This design was run with a modified .lib file in place of the original IHP SG13G2 PDK's. Gate delays, capacitances and power were changed (see the excerpt below), so these are not the results of the original IHP SG13G2. The PDK's .lef, .gds and wire RC files are unchanged.

File: config.mk
export PLATFORM = ihp-sg13g2
export DESIGN_NAME = updatefc_scheduler
export DESIGN_NICKNAME = d
export VERILOG_FILES = /design/src/rtl/updatefc_scheduler.sv
export SDC_FILE = /design/constraint.sdc
export NUM_CORES = 1
export LEC_CHECK = 0
export BUFFER_PORTS_ARGS = -buffer_cell sg13g2_buf_1
export CORE_MARGIN = 30
export CORE_UTILIZATION = 50
export DETAILED_ROUTE_END_ITERATION = 10
export LIB_FILES = /design/modified/sg13g2_stdcell_typ_1p20V_25C.lib
export PLACE_DENSITY = 0.85
export SETUP_SLACK_MARGIN = 0.2
export SKIP_LAST_GASP = 1
export SYNTH_ARGS = -nofsm -noshare
export SYNTH_HDL_FRONTEND = slang
export SYNTH_SLANG_ARGS = --single-unit
File: constraint.sdc
create_clock -name clk -period 5.1 [get_ports clk]
set_clock_uncertainty 0.2 [all_clocks]
set_input_delay 0.255 -clock clk [delete_from_list [all_inputs] [get_ports clk]]
set_output_delay 0.255 -clock clk [all_outputs]
set_load 0.005 [all_outputs]
File: src/rtl/updatefc_scheduler.sv
// UpdateFC DLLP scheduler for one VC: tracks pending P/NP/Cpl updates from credit
// releases and a refresh timer, round-robins them onto a 32-bit valid/ready DLLP port.
module updatefc_scheduler #(
    parameter int TIMER_PERIOD = 30,
    parameter int TIMER_W      = 8
) (
    input  logic        clk,
    input  logic        rst_n,
    input  logic        fc_init_done,
    input  logic [2:0]  vc_id,
    input  logic [1:0]  hdr_scale,
    input  logic [1:0]  data_scale,
    input  logic [7:0]  p_hdr_fc,
    input  logic [11:0] p_data_fc,
    input  logic [7:0]  np_hdr_fc,
    input  logic [11:0] np_data_fc,
    input  logic [7:0]  cpl_hdr_fc,
    input  logic [11:0] cpl_data_fc,
    input  logic [2:0]  credit_rel,
    output logic        dllp_valid,
    input  logic        dllp_ready,
    output logic [31:0] dllp_data,
    output logic [2:0]  pending
);

    typedef enum logic {IDLE, SEND} state_t;

    state_t             state;
    logic [TIMER_W-1:0] timer;
    logic [1:0]         rr;
    logic [1:0]         sel;
    logic [1:0]         pick;
    logic               tick;
    logic               hs;
    logic [2:0]         set_v;
    logic [2:0]         clr_v;
    logic [7:0]         hdr_mux;
    logic [11:0]        data_mux;
    logic [2:0]         type_code;

    assign tick  = fc_init_done && (timer == TIMER_W'(TIMER_PERIOD - 1));
    assign hs    = dllp_valid && dllp_ready;
    assign set_v = credit_rel | {3{tick}};
    assign clr_v = hs ? (3'b001 << sel) : 3'b000;

    // First pending type at or after the round-robin pointer, wrapping P->NP->Cpl->P.
    always_comb begin
        pick = rr;
        case (rr)
            2'd0:    pick = pending[0] ? 2'd0 : (pending[1] ? 2'd1 : 2'd2);
            2'd1:    pick = pending[1] ? 2'd1 : (pending[2] ? 2'd2 : 2'd0);
            default: pick = pending[2] ? 2'd2 : (pending[0] ? 2'd0 : 2'd1);
        endcase
    end

    always_comb begin
        hdr_mux   = p_hdr_fc;
        data_mux  = p_data_fc;
        type_code = 3'b100;
        case (pick)
            2'd1: begin
                hdr_mux   = np_hdr_fc;
                data_mux  = np_data_fc;
                type_code = 3'b101;
            end
            2'd2: begin
                hdr_mux   = cpl_hdr_fc;
                data_mux  = cpl_data_fc;
                type_code = 3'b110;
            end
            default: ;
        endcase
    end

    always_ff @(posedge clk or negedge rst_n) begin
        if (!rst_n) begin
            timer <= '0;
        end else if (!fc_init_done || tick) begin
            timer <= '0;
        end else begin
            timer <= timer + 1'b1;
        end
    end

    // A set arriving in the same cycle as the handshake clear keeps the bit high.
    always_ff @(posedge clk or negedge rst_n) begin
        if (!rst_n) begin
            pending <= '0;
        end else if (!fc_init_done) begin
            pending <= '0;
        end else begin
            pending <= (pending & ~clr_v) | set_v;
        end
    end

    always_ff @(posedge clk or negedge rst_n) begin
        if (!rst_n) begin
            state      <= IDLE;
            dllp_valid <= 1'b0;
            dllp_data  <= '0;
            rr         <= 2'd0;
            sel        <= 2'd0;
        end else if (!fc_init_done) begin
            state      <= IDLE;
            dllp_valid <= 1'b0;
        end else begin
            case (state)
                IDLE: begin
                    if (|pending) begin
                        sel        <= pick;
                        dllp_data  <= {type_code, 1'b0, vc_id, hdr_scale, data_scale,
                                       hdr_mux, 1'b0, data_mux};
                        dllp_valid <= 1'b1;
                        state      <= SEND;
                    end
                end
                SEND: begin
                    if (dllp_ready) begin
                        dllp_valid <= 1'b0;
                        rr         <= (sel == 2'd2) ? 2'd0 : sel + 2'd1;
                        state      <= IDLE;
                    end
                end
                default: begin
                    state      <= IDLE;
                    dllp_valid <= 1'b0;
                end
            endcase
        end
    end

endmodule

File: ihp-sg13g2_excerpts/config.mk
# From ihp-sg13g2/config.mk (excerpt)
# The design's config.mk overrides what is set with ?=.
export DONT_USE_CELLS += \
sg13g2_lgcp_1 \
sg13g2_sighold \
sg13g2_slgcp_1 \
sg13g2_dfrbp_2
export IO_PLACER_V ?= Metal2
export IO_PLACER_H ?= Metal3
export CORE_MARGIN ?= 17.5
export PLACE_DENSITY ?= 0.65
export MIN_ROUTING_LAYER    ?= Metal2
export MAX_ROUTING_LAYER    ?= Metal5
File: ihp-sg13g2_excerpts/tech.lef
# From ihp-sg13g2/lef/sg13g2_tech.lef (excerpt)
LAYER Metal2
  TYPE ROUTING ;
  DIRECTION VERTICAL ;
  PITCH 0.48 ;
  WIDTH 0.20 ;
END Metal2
LAYER Metal3
  TYPE ROUTING ;
  DIRECTION HORIZONTAL ;
  PITCH 0.42 ;
  WIDTH 0.20 ;
END Metal3
LAYER Metal4
  TYPE ROUTING ;
  DIRECTION VERTICAL ;
  PITCH 0.48 ;
  WIDTH 0.20 ;
END Metal4
LAYER Metal5
  TYPE ROUTING ;
  DIRECTION HORIZONTAL ;
  PITCH 0.42 ;
  WIDTH 0.20 ;
END Metal5
# From ihp-sg13g2/lef/sg13g2_stdcell.lef (excerpt)
SITE CoreSite
  CLASS CORE ;
  SIZE 0.48 BY 3.78 ;
END CoreSite
File: ihp-sg13g2_excerpts/setRC.tcl
# From ihp-sg13g2/setRC.tcl (excerpt)
# kohm/um and pF/um, for estimates until the routed wires are extracted.
set_layer_rc -layer Metal2 -resistance 2.53519E-03 -capacitance 1.69121E-04
set_layer_rc -layer Metal3 -resistance 1.54329E-03 -capacitance 1.82832E-04
set_layer_rc -layer Metal4 -resistance 6.31424E-04 -capacitance 1.66454E-04
set_layer_rc -layer Metal5 -resistance 6.84051E-04 -capacitance 8.57431E-05
set_wire_rc -signal -resistance 2.07259E-03 -capacitance 1.73072E-04
set_wire_rc -clock -resistance 2.48603E-03 -capacitance 1.44812E-04
File: ihp-sg13g2_excerpts/modified/cells.lib
/* Modified .lib (not the original IHP SG13G2 values) */
/* An excerpt, not the whole library; the values are the modified ones that the flow read. Cells:
   for some kinds of gate, the type with the most instances after synthesis. It also covers part of
   the worst setup path after synthesis. Some of that path's arcs have their delay table, with only
   the index points near the path's slews and loads. Of an arc's conditions, only those that set its
   delay on the path are kept. Further tables are examples, with their first few index points only.
   Other cells, attributes and tables are omitted. */
/* /design/modified/sg13g2_stdcell_typ_1p20V_25C.lib (modified) */
library (sg13g2_stdcell_typ_1p20V_25C) {
  delay_model : table_lookup;
  capacitive_load_unit (1,pf);
  leakage_power_unit : "1pW";
  time_unit : "1ns";
  voltage_unit : "1V";
  nom_voltage : 1.2;
  power_lut_template (POWER_7x7ds1) {
    variable_1 : input_transition_time;
    variable_2 : total_output_net_capacitance;
  }
  lu_table_template (TIMING_DELAY_7x7ds1) {
    variable_1 : input_net_transition;
    variable_2 : total_output_net_capacitance;
  }
  power_lut_template (passive_POWER_7x1ds1) {
    variable_1 : input_transition_time;
  }
  cell (sg13g2_a21oi_1) {
    area : 9.072;
    cell_leakage_power : 153.399;
    pin (Y) {
      direction : "output";
      function : "!((A1*A2)+B1)";
      timing () {
        related_pin : "A1";
        timing_sense : negative_unate;
        timing_type : combinational;
        cell_rise (TIMING_DELAY_7x7ds1) {
          index_1 ("0.0186, 0.0966");
          index_2 ("0.001, 0.0234, 0.039");
          values ( \
            "0.0614524, 0.234101, 0.352044", \
            "0.0951686, 0.276622, 0.395121" \
          );
        }
      }
      internal_power () {
        related_pin : "B1";
        rise_power (POWER_7x7ds1) {
          index_1 ("0.0186, 0.0966, 0.174");
          index_2 ("0.001, 0.0234, 0.039");
          values ( \
            "0.00302055, 0.00362321, 0.00356762", \
            "0.00294049, 0.00328801, 0.00335271", \
            "0.0031479, 0.00318491, 0.00326505" \
          );
        }
      }
    }
    pin (A1) {
      direction : "input";
      capacitance : 0.00283308;
    }
    pin (A2) {
      direction : "input";
      capacitance : 0.00286652;
    }
    pin (B1) {
      direction : "input";
      capacitance : 0.00270559;
    }
  }
  cell (sg13g2_and3_1) {
    area : 12.7008;
    cell_leakage_power : 93.8637;
    pin (X) {
      direction : "output";
      function : "(A*B*C)";
      timing () {
        related_pin : "C";
        timing_sense : positive_unate;
        timing_type : combinational;
        cell_rise (TIMING_DELAY_7x7ds1) {
          index_1 ("0.0186, 0.0966, 0.174");
          index_2 ("0.001, 0.0234, 0.039");
          values ( \
            "0.197695, 0.342382, 0.427066", \
            "0.25344, 0.399381, 0.483876", \
            "0.293336, 0.442076, 0.527055" \
          );
        }
      }
    }
    pin (A) {
      direction : "input";
      capacitance : 0.00251036;
    }
    pin (B) {
      direction : "input";
      capacitance : 0.00248927;
    }
    pin (C) {
      direction : "input";
      capacitance : 0.00249726;
    }
  }
  cell (sg13g2_buf_2) {
    area : 9.072;
    cell_leakage_power : 217.854;
    pin (X) {
      direction : "output";
      function : "A";
    }
    pin (A) {
      direction : "input";
      capacitance : 0.00275022;
    }
  }
  cell (sg13g2_buf_4) {
    area : 14.5152;
    pin (X) {
      direction : "output";
      function : "A";
      timing () {
        related_pin : "A";
        timing_sense : positive_unate;
        timing_type : combinational;
        cell_rise (TIMING_DELAY_7x7ds1) {
          index_1 ("0.0186, 0.0966");
          index_2 ("0.001, 0.0936");
          values ( \
            "0.127553, 0.26365", \
            "0.202612, 0.340837" \
          );
        }
      }
    }
    pin (A) {
      direction : "input";
      capacitance : 0.00388726;
    }
  }
  cell (sg13g2_dfrbpq_1) {
    area : 48.9888;
    cell_leakage_power : 464.57;
    pin (Q) {
      direction : "output";
      function : "IQ";
      timing () {
        related_pin : "CLK";
        timing_sense : non_unate;
        timing_type : rising_edge;
        cell_rise (TIMING_DELAY_7x7ds1) {
          index_1 ("0.0186, 0.0966");
          index_2 ("0.001, 0.0234");
          values ( \
            "0.225089, 0.319041", \
            "0.279192, 0.373971" \
          );
        }
      }
    }
    pin (CLK) {
      direction : "input";
      capacitance : 0.00321283;
      internal_power () {
        rise_power (passive_POWER_7x1ds1) {
          index_1 ("0.0186, 0.0966");
          values ( \
            "0.0122619, 0.0118332" \
          );
        }
      }
    }
    pin (D) {
      direction : "input";
      capacitance : 0.00164676;
    }
    pin (RESET_B) {
      direction : "input";
      capacitance : 0.00590053;
    }
    ff (IQ,IQN) {
      clear : "RESET_B'";
      clocked_on : "CLK";
      next_state : "D";
    }
  }
  cell (sg13g2_inv_1) {
    area : 5.4432;
    cell_leakage_power : 68.0435;
    pin (Y) {
      direction : "output";
      function : "!(A)";
      timing () {
        related_pin : "A";
        timing_sense : negative_unate;
        timing_type : combinational;
        cell_rise (TIMING_DELAY_7x7ds1) {
          index_1 ("0.0186, 0.0966");
          index_2 ("0.001, 0.0234, 0.039");
          values ( \
            "0.0215929, 0.0891417, 0.134544", \
            "0.0418251, 0.133748, 0.180959" \
          );
        }
      }
    }
    pin (A) {
      direction : "input";
      capacitance : 0.00298215;
    }
  }
  cell (sg13g2_mux2_1) {
    area : 18.144;
    cell_leakage_power : 295.607;
    pin (X) {
      direction : "output";
      function : "(!S*A0)+(S*A1)";
      timing () {
        related_pin : "A0";
        timing_sense : positive_unate;
        timing_type : combinational;
        cell_rise (TIMING_DELAY_7x7ds1) {
          index_1 ("0.0186, 0.0966, 0.174");
          index_2 ("0.001, 0.0234");
          values ( \
            "0.0816506, 0.154637", \
            "0.118354, 0.191684", \
            "0.14333, 0.217583" \
          );
        }
      }
    }
    pin (A0) {
      direction : "input";
      capacitance : 0.00294738;
    }
    pin (A1) {
      direction : "input";
      capacitance : 0.00305769;
    }
    pin (S) {
      direction : "input";
      capacitance : 0.00535333;
    }
  }
  cell (sg13g2_nand2_1) {
    area : 7.2576;
    pin (Y) {
      direction : "output";
      function : "!(A*B)";
      timing () {
        related_pin : "B";
        timing_sense : negative_unate;
        timing_type : combinational;
        cell_fall (TIMING_DELAY_7x7ds1) {
          index_1 ("0.0966, 0.174, 0.3294");
          index_2 ("0.001, 0.0234");
          values ( \
            "0.063873, 0.176614", \
            "0.0791492, 0.210104", \
            "0.0987964, 0.264917" \
          );
        }
      }
    }
    pin (A) {
      direction : "input";
      capacitance : 0.00360741;
    }
    pin (B) {
      direction : "input";
      capacitance : 0.00372265;
    }
  }
  cell (sg13g2_nand2b_1) {
    area : 9.072;
    cell_leakage_power : 118.329;
    pin (Y) {
      direction : "output";
      function : "!(!A_N*B)";
    }
    pin (A_N) {
      direction : "input";
      capacitance : 0.00280272;
    }
    pin (B) {
      direction : "input";
      capacitance : 0.00378171;
    }
  }
  cell (sg13g2_nor2_1) {
    area : 7.2576;
    cell_leakage_power : 67.168;
    pin (Y) {
      direction : "output";
      function : "!(A+B)";
      internal_power () {
        related_pin : "B";
        rise_power (POWER_7x7ds1) {
          index_1 ("0.0186, 0.0966");
          index_2 ("0.001, 0.0234");
          values ( \
            "0.00210409, 0.00249764", \
            "0.00202551, 0.00225905" \
          );
        }
      }
    }
    pin (A) {
      direction : "input";
      capacitance : 0.00319271;
    }
    pin (B) {
      direction : "input";
      capacitance : 0.00306501;
    }
  }
  cell (sg13g2_nor2_2) {
    area : 10.8864;
    pin (Y) {
      direction : "output";
      function : "!(A+B)";
      timing () {
        related_pin : "B";
        timing_sense : negative_unate;
        timing_type : combinational;
        cell_rise (TIMING_DELAY_7x7ds1) {
          index_1 ("0.0186, 0.0966");
          index_2 ("0.001, 0.0234");
          values ( \
            "0.042864, 0.137058", \
            "0.0711872, 0.183874" \
          );
        }
      }
    }
    pin (A) {
      direction : "input";
      capacitance : 0.00609349;
    }
    pin (B) {
      direction : "input";
      capacitance : 0.00588454;
    }
  }
  cell (sg13g2_o21ai_1) {
    area : 9.072;
    cell_leakage_power : 108.91;
    pin (Y) {
      direction : "output";
      function : "!((A1+A2)*B1)";
      timing () {
        related_pin : "A1";
        timing_sense : negative_unate;
        timing_type : combinational;
        cell_rise (TIMING_DELAY_7x7ds1) {
          index_1 ("0.0186, 0.0966, 0.174");
          index_2 ("0.001, 0.0234");
          values ( \
            "0.0755309, 0.252699", \
            "0.107744, 0.289316", \
            "0.128689, 0.320654" \
          );
        }
      }
    }
    pin (A1) {
      direction : "input";
      capacitance : 0.00360756;
    }
    pin (A2) {
      direction : "input";
      capacitance : 0.00357444;
    }
    pin (B1) {
      direction : "input";
      capacitance : 0.0034343;
    }
  }
  cell (sg13g2_or2_1) {
    area : 9.072;
    cell_leakage_power : 95.3628;
    pin (X) {
      direction : "output";
      function : "(A+B)";
      timing () {
        related_pin : "A";
        timing_sense : positive_unate;
        timing_type : combinational;
        cell_rise (TIMING_DELAY_7x7ds1) {
          index_1 ("0.0186, 0.0966, 0.174");
          index_2 ("0.001, 0.0234, 0.039");
          values ( \
            "0.0901867, 0.195746, 0.265238", \
            "0.149649, 0.256045, 0.325622", \
            "0.187995, 0.295782, 0.365294" \
          );
        }
      }
    }
    pin (A) {
      direction : "input";
      capacitance : 0.00229594;
    }
    pin (B) {
      direction : "input";
      capacitance : 0.00213632;
    }
  }
  cell (sg13g2_tielo) {
    area : 7.2576;
    cell_leakage_power : 58.4265;
    pin (L_LO) {
      direction : "output";
      function : "0";
    }
  }
  cell (sg13g2_xor2_1) {
    area : 14.5152;
    cell_leakage_power : 179.272;
    pin (X) {
      direction : "output";
      function : "(A^B)";
      timing () {
        related_pin : "B";
        timing_sense : positive_unate;
        timing_type : combinational;
        when : "!A";
        cell_fall (TIMING_DELAY_7x7ds1) {
          index_1 ("0.0186, 0.0966");
          index_2 ("0.001, 0.0234, 0.039");
          values ( \
            "0.0898706, 0.157482, 0.196544", \
            "0.124518, 0.193733, 0.233129" \
          );
        }
      }
    }
    pin (A) {
      direction : "input";
      capacitance : 0.00660706;
    }
    pin (B) {
      direction : "input";
      capacitance : 0.00590595;
    }
  }
}
Results with the modified .lib:
# [After elaboration in Yosys (flattened, before gate mapping)]
# Cells that the tools add are included.
# W data, S select, Z words.
[word_totals] reg_bits=47 latch_bits=0 mem_bits_rw=0 romBits=0 input_bits=74 output_inout_bits=36 memories=0
[op_classes] add_sub_neg=2 n_mul=0 div=0 order_cmp=0 n_eq_ne=7 shift=1 n_mux=22 bitwise=5 n_reduce_logical=9
[ops] operator="$pmux W12 S2" count=1
[ops] operator="$pmux W8 S2" count=1
[ops] operator="$mux W2" count=6
[ops] operator="$add A8 B1 Y8 const B" count=1
[ops] operator="$eq A8 B5 Y1 const B" count=1
[ops] operator="$mux W8" count=1
[ops] operator="$pmux W2 S2" count=2
[ops] operator="$mux W1" count=7
[ops] operator="$mux W3" count=2
[ops] operator="$ne A3 B3 Y1 const B" count=2
[ops] operator="$or A3 B3 Y3" count=2
[ops] operator="$reduce_and A3 Y1" count=2
[ops] operator="$eq A2 B1 Y1 const B" count=2
[ops] operator="$eq A2 B2 Y1 const B" count=2
[ops] operator="$pmux W1 S2" count=2
[ops] operator="$and A3 B3 Y3" count=1
[ops] operator="$not A3 Y3" count=1
[ops] operator="$reduce_or A3 Y1" count=1
[ops] operator="$shl A1 B2 Y3 const A" count=1
[ops] operator="$add A2 B1 Y2 const B" count=1
[ops] operator="$logic_and A1 B1 Y1" count=2
[ops] operator="$logic_not A2 Y1" count=1
[ops] operator="$reduce_and A2 Y1" count=1
[ops] operator="$logic_not A1 Y1" count=1
[ops] operator="other kinds (2)" count=2

# [Depth between registers and ports, before layout]
[depth] ltp_word=6 ltp_mapped=6

# [Worst setup path after synthesis]
# Ideal clock, no wire load.
[synth_path] kind="register to register" from="reg timer[0]" to="reg timer[7]" t_arrival_ns=1.432 required_time_ns=4.720 path_slack_ns=3.288 stages_incl_launch_ff=7 cell_sequence="dfrbpq_1 > and3_1 > buf_4 > and4_1 > nand2_1 > xor2_1 > nor2_2"
[synth_via] elab_chain_len=4
[synth_rtl] element="from (decl)" line_no="29" text="logic [TIMER_W-1:0] timer;"
[synth_rtl] element="from (signal assigned)" line_no="81" text="timer <= timer + 1'b1;"
[synth_rtl] element="branches (longest 3 deep; another with $add A8 B1 Y8)"
[synth_rtl] element="$mux W8 (*)" line_no="78" text="end else if (!fc_init_done || tick) begin"
# Every way passes the cells marked *.
# A chain may end at the register's enable or synchronous reset.

# [Worst setup path after layout]
[layout_path] from="in fc_init_done" to="reg dllp_data[21]"
[layout_via] elab_chain_len=1
[layout_rtl] element="from (decl)" line_no="9" text="input logic fc_init_done,"
[layout_rtl] element="$reduce_and A3 Y1 (no source line)"
[layout_rtl] element="to (signal assigned)" line_no="111" text="dllp_data <= {type_code, 1'b0, vc_id, hdr_scale, data_scale,"
[layout_rtl] element="to (decl)" line_no="22" text="output logic [31:0] dllp_data,"
# Every way passes these cells.

# [The excerpt's cells in the synthesized netlist]
[synth_cell_usage] cell="dfrbpq_1" count=45 area_um2=2204.5
[synth_cell_usage] cell="nor2_1" count=29 area_um2=210.5
[synth_cell_usage] cell="a21oi_1" count=27 area_um2=244.9
[synth_cell_usage] cell="mux2_1" count=9 area_um2=163.3
[synth_cell_usage] cell="nand2b_1" count=8 area_um2=72.6
[synth_cell_usage] cell="buf_2" count=7 area_um2=63.5
[synth_cell_usage] cell="nand2_1" count=7 area_um2=50.8
[synth_cell_usage] cell="o21ai_1" count=4 area_um2=36.3
[synth_cell_usage] cell="inv_1" count=4 area_um2=21.8
[synth_cell_usage] cell="xor2_1" count=3 area_um2=43.5
[synth_cell_usage] cell="or2_1" count=3 area_um2=27.2
[synth_cell_usage] cell="and3_1" count=2 area_um2=25.4
[synth_cell_usage] cell="buf_4" count=1 area_um2=14.5
[synth_cell_usage] cell="nor2_2" count=1 area_um2=10.9
[synth_cell_usage] cell="tielo" count=1 area_um2=7.3
[synth_cell_usage] cell="types not in the excerpt (13)" count=67 area_um2=747.5
[synth_cell_usage] cell="total" count=218 area_um2=3944.5

# [Cell delays on the worst setup path before layout]
# Ideal clock, no wire load.
[synth_launch] kind="register to register" launch_clk_at_ns=0.0000
[synth_path_arcs] cell="dfrbpq_1" pins="CLK -> Q" edges="rise -> rise" in_slew_ns=0.0000 fanout=5 load_pF=0.0198 arc_delay_ns=0.2907 out_arrival_ns=0.2907
[synth_path_arcs] cell="and3_1" pins="C -> X" edges="rise -> rise" in_slew_ns=0.1283 fanout=1 load_pF=0.0040 arc_delay_ns=0.2898 out_arrival_ns=0.5805
[synth_path_arcs] cell="buf_4" pins="A -> X" edges="rise -> rise" in_slew_ns=0.0717 fanout=6 load_pF=0.0184 arc_delay_ns=0.2045 out_arrival_ns=0.7850
[synth_path_arcs] cell="and4_1" pins="D -> X" edges="rise -> rise" in_slew_ns=0.0678 fanout=2 load_pF=0.0098 arc_delay_ns=0.3643 out_arrival_ns=1.1493
[synth_path_arcs] cell="nand2_1" pins="B -> Y" edges="rise -> fall" in_slew_ns=0.1270 fanout=1 load_pF=0.0058 arc_delay_ns=0.0956 out_arrival_ns=1.2449
[synth_path_arcs] cell="xor2_1" pins="B -> X" edges="fall -> fall" in_slew_ns=0.0618 fanout=1 load_pF=0.0057 arc_delay_ns=0.1235 out_arrival_ns=1.3684
[synth_path_arcs] cell="nor2_2" pins="B -> Y" edges="fall -> rise" in_slew_ns=0.0674 fanout=1 load_pF=0.0016 arc_delay_ns=0.0636 out_arrival_ns=1.4320
[synth_path_end] t_arrival_ns=1.4320 required_time_ns=4.7201 path_slack_ns=3.2881

Results with the modified .lib:
==> flow_summary_export.csv <==
group,metric,value,unit
synthesis,yosysSeqAreaShare,55.9,%
setup_path,end_kind,"flop",
clocking,clock_sinks,45,
global_route,overflow,0,
setup_path,startpoint_type,"input port",
timing,timing.final.crit_share,62.4,%
floorplanning,initial_core_util,51.4,%
finish,final_common_cell,"buf_1",
timing,fin_tns_setup,0,ns
timing,finalSetupViolCount,0,
timing,drv_fanout,0,
global_route,grt_max_degree,9,
route,drtPass1Iterations,4,
global_route,track_usage,6.92,%
worst_hold_path,hold_path.class,"in2reg",
route,drt-initial-drc-count,147,
floorplanning,core,0.00768,mm²
pwr,p_per_area,214,mW/mm²
global_route,grt_pass1_wl,16600,µm
route,routed_wl,11700,µm
clocking,cts_setup_buffers,0,
placed_design,gp_congestion,0.583,
route,drc,0,
setup_path,critPathArrivalTime,3.28,ns
timing,hold_viol_final,0,
clocking,root_buffer,"buf_4",
finish,nFillCells,333,
pwr,clkPwrFrac,11.5,%
clocking,h-tree-depth,3,
floorplanning,num_rows,23,
synthesis,yosys.area.top_type_share,55.9,%
synthesis,yosys_warnings,1,
timing,max_freq,314,MHz
setup_path,critPathKind,"in2reg",
timing,layout_min_cycle_time,3.18,ns
placed_design,dp.final_hpwl,8820,µm
route,dr_wl_metal4,298,µm
synthesis,yosysUniqueCellTypes,28,
timing,slew_headroom,70.5,%
floorplanning,tapCellCount,0,
finish,diodes,0,
floorplanning,dieArea,0.0221,mm²
clocking,tritoncts,"done",
pwr,p_int,920,µW
pwr,combPwrFrac,29.8,%
floorplanning,die_w,149,µm
floorplanning,fp.dieH,149,µm
finish,area_growth,44.1,%
global_route,grt_pass1_vias,2213,
pwr,pwr-share-seq,58.7,%
pwr,leakage,0.174,µW
route,ant_nets,0,
clocking,cts_buffers,9,
synthesis,synth_top_cell_by_area,"dfrbpq_1",
timing,worstMarginPinSlew,0.741,ns
synthesis,netlist_area,0.00394,mm²
finish,multiInputGateArea,0.00158,mm²
route,route.detailed.wl_per_inst,29.8,µm
pwr,vdd_drop_max,1.46,mV
finish,final_cell_mix,"buf_1 (128), dlygate4sd3_1 (48), dfrbpq_1 (45), nor2_1 (29), a21oi_1 (27)",
setup_path,worstPathMaxFanout,8,
timing,rsz0062_at_grt,"no",
timing,slew_violations,0,
pwr,swShare,24.3,%
finish,layout-drive-gt1-share,2.55,%
route,wl_metal3,4950,µm
synthesis,netlist_instances,218,
clocking,clock_path_buffers,2,
route,wl_metal2,6410,µm
placed_design,io_buffer_count,107,
clocking,clk_latency,0.46,ns
run,maxCapViolCount,0,
synthesis,synth_seq_cells,45,
floorplanning,io_pins,110,
synthesis,avgSynthCellArea,18.1,µm²
route,vias,2221,
pwr,finalPower,1220,µW
clocking,clk_pin_slew_worst_paths,0.09,ns
finish,fin_nets,465,
pwr,p_switching,296,µW
route,avgViaCountPerCell,5.67,
finish,register_area,0.00220,mm²
synthesis,synthTopCellsByArea,"dfrbpq_1 (56%), a221oi_1 (7.7%), a21oi_1 (6.2%), nor2_1 (5.3%), nor2b_1 (4.8%)",
outcome,status,"finished clean",
setup_path,required,5.20,ns
global_route,antenna_found_initial,0,
[state kept, by name (all words and copies together), names as in the netlist]
register	cells
pending	3
dllp_valid	1
timer	8
rr	2
sel	2
state	1
dllp_data	28
[cells in the mapped netlist]
cell / instances
mux2_1: 9
inv_1: 4
nor2_2: 1
buf_1: 7
xor2_1: 3
nand4_1: 1
o21ai_1: 4
buf_2: 7
nor3_1: 3
a21o_1: 1
nor2_1: 29
a22oi_1: 1
a21oi_1: 27
tielo: 1
xnor2_1: 2
and4_1: 1
nand2b_1: 8
or3_1: 1
buf_4: 1
nor4_1: 2
dfrbpq_1: 45
a221oi_1: 21
nand2_1: 7
nor2b_1: 21
or2_1: 3
nand3_1: 4
and3_1: 2
nand3b_1: 2
[per-stage QoR]
stage	instances	utilization (%)	instance area, µm²	hold WS, ns	setup WS [ns]
after floorplan	219	-	3950	0.195	3.29
after global placement	332	61.9	4750	0.211	2.29
after detailed placement	332	61.9	4750	0.211	2.13
after CTS	390	73.6	5650	0.00102	1.96
after global routing	392	74.0	5680	0.0165	1.72
final	392	74.0	5680	0.0105	1.92
[metal layers]
metal | global-route usage (%) | vias up | part of all wire, %
Metal3 | 10.5 | 72 | 42
Metal2 | 18.0 | 998 | 55
Metal5 | 0 | - | 0
Metal4 | 0 | 0 | 2.6
Metal1 | - | 1151 | -
[power by group through the flow]
stage | registers [µW] | logic, µW | clock network, µW
4_1_cts | 712 | 358 | 143
6_report | 714 | 362 | 140
5_1_grt | 722 | 398 | 153
2_1_floorplan | 720 | 156 | 0
3_5_place_dp | 726 | 279 | 0
3_3_place_gp | 723 | 269 | 0
[critical path, cell delays in order]
cell           delay [ns]
dlygate4sd3_1        0.62
buf_1                0.25
inv_1                0.08
nor3_1               0.62
buf_1                0.46
buf_1                0.35
buf_1                0.41
mux2_1               0.24
[cell families (layout without fill, tap and decap cells)]
kind of cell	after synthesis	after routing	share of synthesized area [%]
DFF	45	45	55.9
muxes	9	9	4.14
xor gates and xnor gates	5	5	1.84
buffers and inverters	19	192	3.82
AOI/OAI and AO/OA	54	54	15.5
and+or+nand+nor	85	85	18.7
other	1	2	0.184
[what timing repair did]
| item | in CTS | in global routing |
|---|---|---|
| hold buffers | 46 | 2 |
| endpoints found under the setup margin | 0 | 0 |
| resized for setup | 0 | 0 |
| endpoints found under the hold margin | 29 | 2 |
[worst paths after layout]
path | startpoint | to | slack, ns | cells past startpoint
max | fc_init_done | dllp_data[21] | 1.92 | 8
min | p_data_fc[3] | dllp_data[3] | 0.01 | 3
max reg2reg | pending[0] | dllp_data[14] | 1.98 | 7
min reg2reg | dllp_data[23] | dllp_data[23] | 0.24 | 1
max in group asynchronous | rst_n | dllp_data[6] | 3.33 | 3
min in group asynchronous | rst_n | dllp_data[11] | 0.18 | 1
[area by class of cell]
| cell class | count | area share [%] |
|---|---|---|
| Sequential cell | 45 | 38.8 |
| Timing Repair Buffer | 176 | 30.1 |
| Multi-Input combinational cell | 153 | 27.8 |
| Clock buffer | 9 | 2.30 |
| Inverter | 4 | 0.383 |
| Clock inverter | 3 | 0.287 |
| Tie cell | 2 | 0.255 |
No activity file was read; power rests on OpenSTA's default activity.
